`config.mk`:
```
export PLATFORM = asap7
export DESIGN_NAME = serializer_scheduler
export DESIGN_NICKNAME = d
export VERILOG_FILES = /design/src/rtl/serializer_scheduler.sv
export SDC_FILE = /design/constraint.sdc
export NUM_CORES = 1
export LEC_CHECK = 0
export ABC_AREA = 0
export ABC_CLOCK_PERIOD_IN_PS = 1030
export BUFFER_PORTS_ARGS = -buffer_cell BUFx2_ASAP7_75t_R
export CELL_PAD_IN_SITES_DETAIL_PLACEMENT = 0
export CELL_PAD_IN_SITES_GLOBAL_PLACEMENT = 1
export CORE_MARGIN = 1.5
export CORE_UTILIZATION = 41
export CORNER = WC
export CTS_BUF_LIST = BUFx16f_ASAP7_75t_R
export CTS_CLUSTER_SIZE = 24
export DETAILED_ROUTE_END_ITERATION = 7
export GPL_TIMING_DRIVEN = 0
export PLACE_DENSITY = 0.95
export REMOVE_ABC_BUFFERS = 1
export SLEW_MARGIN = 5
export SYNTH_ARGS = -nofsm -noshare
export SYNTH_HDL_FRONTEND = slang
export SYNTH_SLANG_ARGS = --single-unit
export TNS_END_PERCENT = 20
```
`constraint.sdc`:
```
# times in ps, capacitances in fF
create_clock -name clk -period 1030 [get_ports clk]
set_input_delay 51.5 -clock clk [delete_from_list [all_inputs] [get_ports clk]]
set_output_delay 51.5 -clock clk [all_outputs]
set_load 5 [all_outputs]
```
`src/rtl/serializer_scheduler.sv`:
```
// serializer_scheduler: round-robin word scheduler that feeds a shared serializer, inserting idle words when no requester is active
module serializer_scheduler #(
    parameter int                 CANT_BITS = 10,
    parameter int                 NUM_REQ   = 4,
    parameter int                 N_SYNC    = 2,
    parameter logic [CANT_BITS-1:0] IDLE_WORD = 10'b0011111010
) (
    input  logic                         clk,
    input  logic                         rst,
    input  logic                         enb,
    input  logic [NUM_REQ-1:0]           req,
    input  logic [NUM_REQ*CANT_BITS-1:0] datos,
    output logic [NUM_REQ-1:0]           ack,
    output logic [CANT_BITS-1:0]         palabra,
    output logic                         inicio_trama,
    output logic [$clog2(NUM_REQ)-1:0]   canal,
    output logic                         ocupado
);
    localparam int CW = $clog2(CANT_BITS);
    localparam int PW = $clog2(NUM_REQ);
    localparam int SW = $clog2(N_SYNC + 1);

    typedef enum logic [1:0] {INICIO, ESPERA, TRANSMITE} state_t;

    state_t          r_state, w_nstate;
    logic [CW-1:0]   r_cnt;
    logic [PW-1:0]   r_ptr, w_win, w_idx;
    logic [SW-1:0]   r_sync, w_nsync;
    logic            w_bnd, w_found, w_grant;

    assign w_bnd = enb && (r_cnt == '0);

    // Rotating priority search starting at the round-robin pointer
    always_comb begin
        w_found = 1'b0;
        w_win   = '0;
        w_idx   = '0;
        for (int k = 0; k < NUM_REQ; k++) begin
            w_idx = PW'((int'(r_ptr) + k) % NUM_REQ);
            if (!w_found && req[w_idx]) begin
                w_found = 1'b1;
                w_win   = w_idx;
            end
        end
    end

    always_comb begin
        w_nstate = r_state;
        w_nsync  = r_sync;
        w_grant  = 1'b0;
        if (w_bnd) begin
            case (r_state)
                INICIO: begin
                    w_nsync  = r_sync + 1'b1;
                    w_nstate = (w_nsync == SW'(N_SYNC)) ? ESPERA : INICIO;
                end
                ESPERA: begin
                    w_grant  = w_found;
                    w_nstate = w_found ? TRANSMITE : ESPERA;
                end
                TRANSMITE: begin
                    w_grant  = w_found;
                    w_nstate = w_found ? TRANSMITE : ESPERA;
                end
                default: w_nstate = INICIO;
            endcase
        end
    end

    always_ff @(posedge clk) begin
        if (rst) begin
            r_state      <= INICIO;
            r_cnt        <= '0;
            r_ptr        <= '0;
            r_sync       <= '0;
            palabra      <= IDLE_WORD;
            canal        <= '0;
            ack          <= '0;
            inicio_trama <= 1'b0;
            ocupado      <= 1'b0;
        end else begin
            ack          <= '0;
            inicio_trama <= 1'b0;
            if (enb) begin
                r_cnt   <= (r_cnt == '0) ? CW'(CANT_BITS - 1) : r_cnt - 1'b1;
                r_state <= w_nstate;
                r_sync  <= w_nsync;
                ocupado <= (w_nstate == TRANSMITE);
                if (w_bnd) begin
                    inicio_trama <= 1'b1;
                    palabra      <= w_grant ? datos[w_win*CANT_BITS +: CANT_BITS] : IDLE_WORD;
                    canal        <= w_grant ? w_win : '0;
                    ack          <= w_grant ? (NUM_REQ'(1) << w_win) : '0;
                    r_ptr        <= w_grant ? ((w_win == PW'(NUM_REQ - 1)) ? '0 : w_win + 1'b1) : r_ptr;
                end
            end
        end
    end
endmodule

```
==> reports/qor.yml <==
outcome: "completed"
iteration_0_drc_count_of_the_detailed_router: 42
cts_tree: "built"
numPortBuffers: 64
cts_inserted_buffers: 3
cpPeakStageDelay_ps: 104
grt_setup_unrepaired: "false"
layout_worst_path_cycle_share_pct: 46.1
routed_wirelength_um: 506
final_layout_size_suffix_gt1_share_pct: 41.3
final_net_count: 295
detailedRoute.firstPassIterationCount: 2
slew_violations: 0
path_class_of_the_lowest_slack_min_delay_path: "input port to flop"
clock_latency_late_sink_ps: 52
worst-setup-path-type: "flop to flop"
fmaxAchievable_mhz: 2100
synth_area_sq_um: 23.2
syn_inst: 195
synth.distinct_cells: 28
drt.antenna.violating_nets: 0
synth-seq-cells: 28
finalSetupViolCount: 0
place.gp.congestion: 0.505
worstMarginPinSlew_ps: 157
die_area_sq_um: 111
globalRouteOverflowTotal: 0
die_boundary_width_um: 10.5
clock_sinks: 28
half_perimeter_wire_length_after_detailed_placement_um: 395
cp_cell_sequence: "AND2x2 > AO21x1 > AOI221x1 > BUFx3 > BUFx3 > AND3x1 > OR4x1 > OA21x2"
viasPerCell: 6.03
clkTransAtPathRegs_ps: 18
regArea_sq_um: 8.16
critical_path_required_ps: 1065
post_cts_resize_count: 0
crit_path_top_delay_cell: "DFFHQNx1_ASAP7_75t_R"
worst_path_dominant_cell_family: "compound AO/OA/AOI/OAI gates"
worst_path_most_repeated_cell: "BUFx3_ASAP7_75t_R"
grt_start_max_net_pins: 25
cts-hold-fix-buffers: 0
grt_pass1_wl_um: 811
irDropWorstVdd_uv: 769
max_slew_margin_pct: 50.9
timing.final.crit_period_ps: 475
path_depth: 8
timing.critical_path.fanout_max: 9
floorplan.die.height_um: 10.5
area_of_the_multi_input_gates_sq_um: 12.3
r2r_cells: 8
worst_setup_path_start_kind: "flop"
final_hold_viol_count: 0
core.rowCount: 27
first_global_vias: 1803
min_delay_path_depth: 2
grtUsageTotal_pct: 5.66
ctsHtreeMaxLevel: 1
finalClockSkew_ps: 2.74
fillerInstances: 320
synthToLayoutAreaGrowth_pct: 25.8
powerDensity_nw_per_um2: 2450
vias: 1816
setup_tns_ps: 0
start_util_pct: 42.4
ys.warnings.count: 1
cts-root-buf: "BUFx16f_ASAP7_75t_R"
timing.critical_path.arrival_ps: 510
crit_buf_inv: 2
ys_seq_area_share_pct: 35.2
wire_per_inst_um: 1.68
remaining_drc_errors: 0
floorplan.io_pins: 65
timing.max_cap.violations: 0
report.power.total_uw: 71.5
antenna-diode-count: 0
cts-root-to-sink-buffers: 2
post-cts-setup-buffer-count: 0
core-area_sq_um: 54.7
synthesis.area_per_instance_sq_um: 0.119
crit_path_end_kind: "flop"
leakage_uw: 0.357
[report_power, final]
group,internal [uW],total (uW),leakage [uW],switching (uW)
registers,27.6,28.8,0.0773,1.07
clock network,16.1,25.1,0.0223,8.97
logic,8.83,17.6,0.257,8.53
total,52.6,71.5,0.357,18.6
[cell families after synthesis]
logic type | Yosys count | synth area share, %
and+or+nand+nor | 52 | 21.3
buffers and inverters | 48 | 11.9
DFF | 28 | 35.2
AOI/OAI and AO/OA | 63 | 28.9
xor gates and xnor gates | 4 | 2.76
[registers in the layout, summed over array words and instances, names as in the netlist]
signal	flops
ack	4
canal	2
inicio_trama	1
ocupado	1
palabra	10
r_cnt	4
r_ptr	2
r_state	2
r_sync	2
[Yosys cell counts]
library cell	n	area share, %
AO21x1_ASAP7_75t_R	31	12
INVx1_ASAP7_75t_R	30	5.6
DFFHQNx1_ASAP7_75t_R	28	35
AND3x1_ASAP7_75t_R	17	6.4
BUFx2_ASAP7_75t_R	12	3.8
AND2x2_ASAP7_75t_R	10	3.8
OR3x1_ASAP7_75t_R	10	3.8
OA21x2_ASAP7_75t_R	7	3.1
AO32x1_ASAP7_75t_R	6	3.0
AOI21x1_ASAP7_75t_R	6	3.0
BUFx3_ASAP7_75t_R	5	1.9
NAND2x1_ASAP7_75t_R	4	1.5
OA211x2_ASAP7_75t_R	4	2.0
OAI22x1_ASAP7_75t_R	4	2.5
NOR2x1_ASAP7_75t_R	3	1.1
XNOR2x2_ASAP7_75t_R	3	2.1
AOI221x1_ASAP7_75t_R	2	1.8
OR4x1_ASAP7_75t_R	2	0.88
OR4x2_ASAP7_75t_R	2	1.0
AND4x2_ASAP7_75t_R	1	0.50
AND5x2_ASAP7_75t_R	1	1.3
AO221x2_ASAP7_75t_R	1	0.69
AO33x2_ASAP7_75t_R	1	0.63
BUFx6f_ASAP7_75t_R	1	0.63
NAND3x1_ASAP7_75t_R	1	0.69
OAI21x1_ASAP7_75t_R	1	0.50
OR2x2_ASAP7_75t_R	1	0.38
XOR2x2_ASAP7_75t_R	1	0.69
[through the flow]
stage	area (sq um)	cells	hold slack [ps]	setup WS [ps]	util [%]
6_report	29.2	301	32.9	555	53.4
5_1_grt	29.2	301	34.4	540	53.4
4_1_cts	29.2	301	32.2	555	53.4
3_5_place_dp	28.2	297	78.5	550	51.5
3_3_place_gp	28.0	295	77.8	511	51.2
2_1_floorplan	21.8	177	42.8	570	-
[area by class of cell]
class | instances | area share (%)
Multi-Input combinational cell | 119 | 42.1
Sequential cell | 28 | 27.9
Timing Repair Buffer | 66 | 16.6
Tap cell | 54 | 5.39
Inverter | 30 | 4.49
Clock buffer | 3 | 3.29
Clock inverter | 1 | 0.250
[layer usage]
layer	vias to the layer above	wire, um	track usage (%)
M7	-	0	0
M6	0	0	0
M5	0	41	3.21
M4	30	48	2.23
M3	99	207	10.2
M2	914	208	12.1
M1	773	-	-
[worst paths after layout]
path                    from          to  slack, ps
hold reg to reg   palabra[1]  palabra[1]         78
hold / removal           rst   r_sync[1]         33
setup / recovery    r_ptr[1]  palabra[5]        555
setup reg to reg    r_ptr[1]  palabra[5]        555
[cells in the final DEF (no fill, tap or decap), drive strengths merged, types with 2 or more instances in the layout]
master,netlist,routed
OR4,4,4
OA211,4,4
AOI221,2,2
OA21,7,7
NOR2,3,3
OR3,10,10
DFFHQN,28,28
AND3,17,17
AND2,10,10
AO32,6,6
AOI21,6,6
AO21,31,31
NAND2,4,4
OAI22,4,4
BUF,18,69
XNOR2,3,3
INV,30,31
Note: power is estimated with default switching activity, not from simulation.
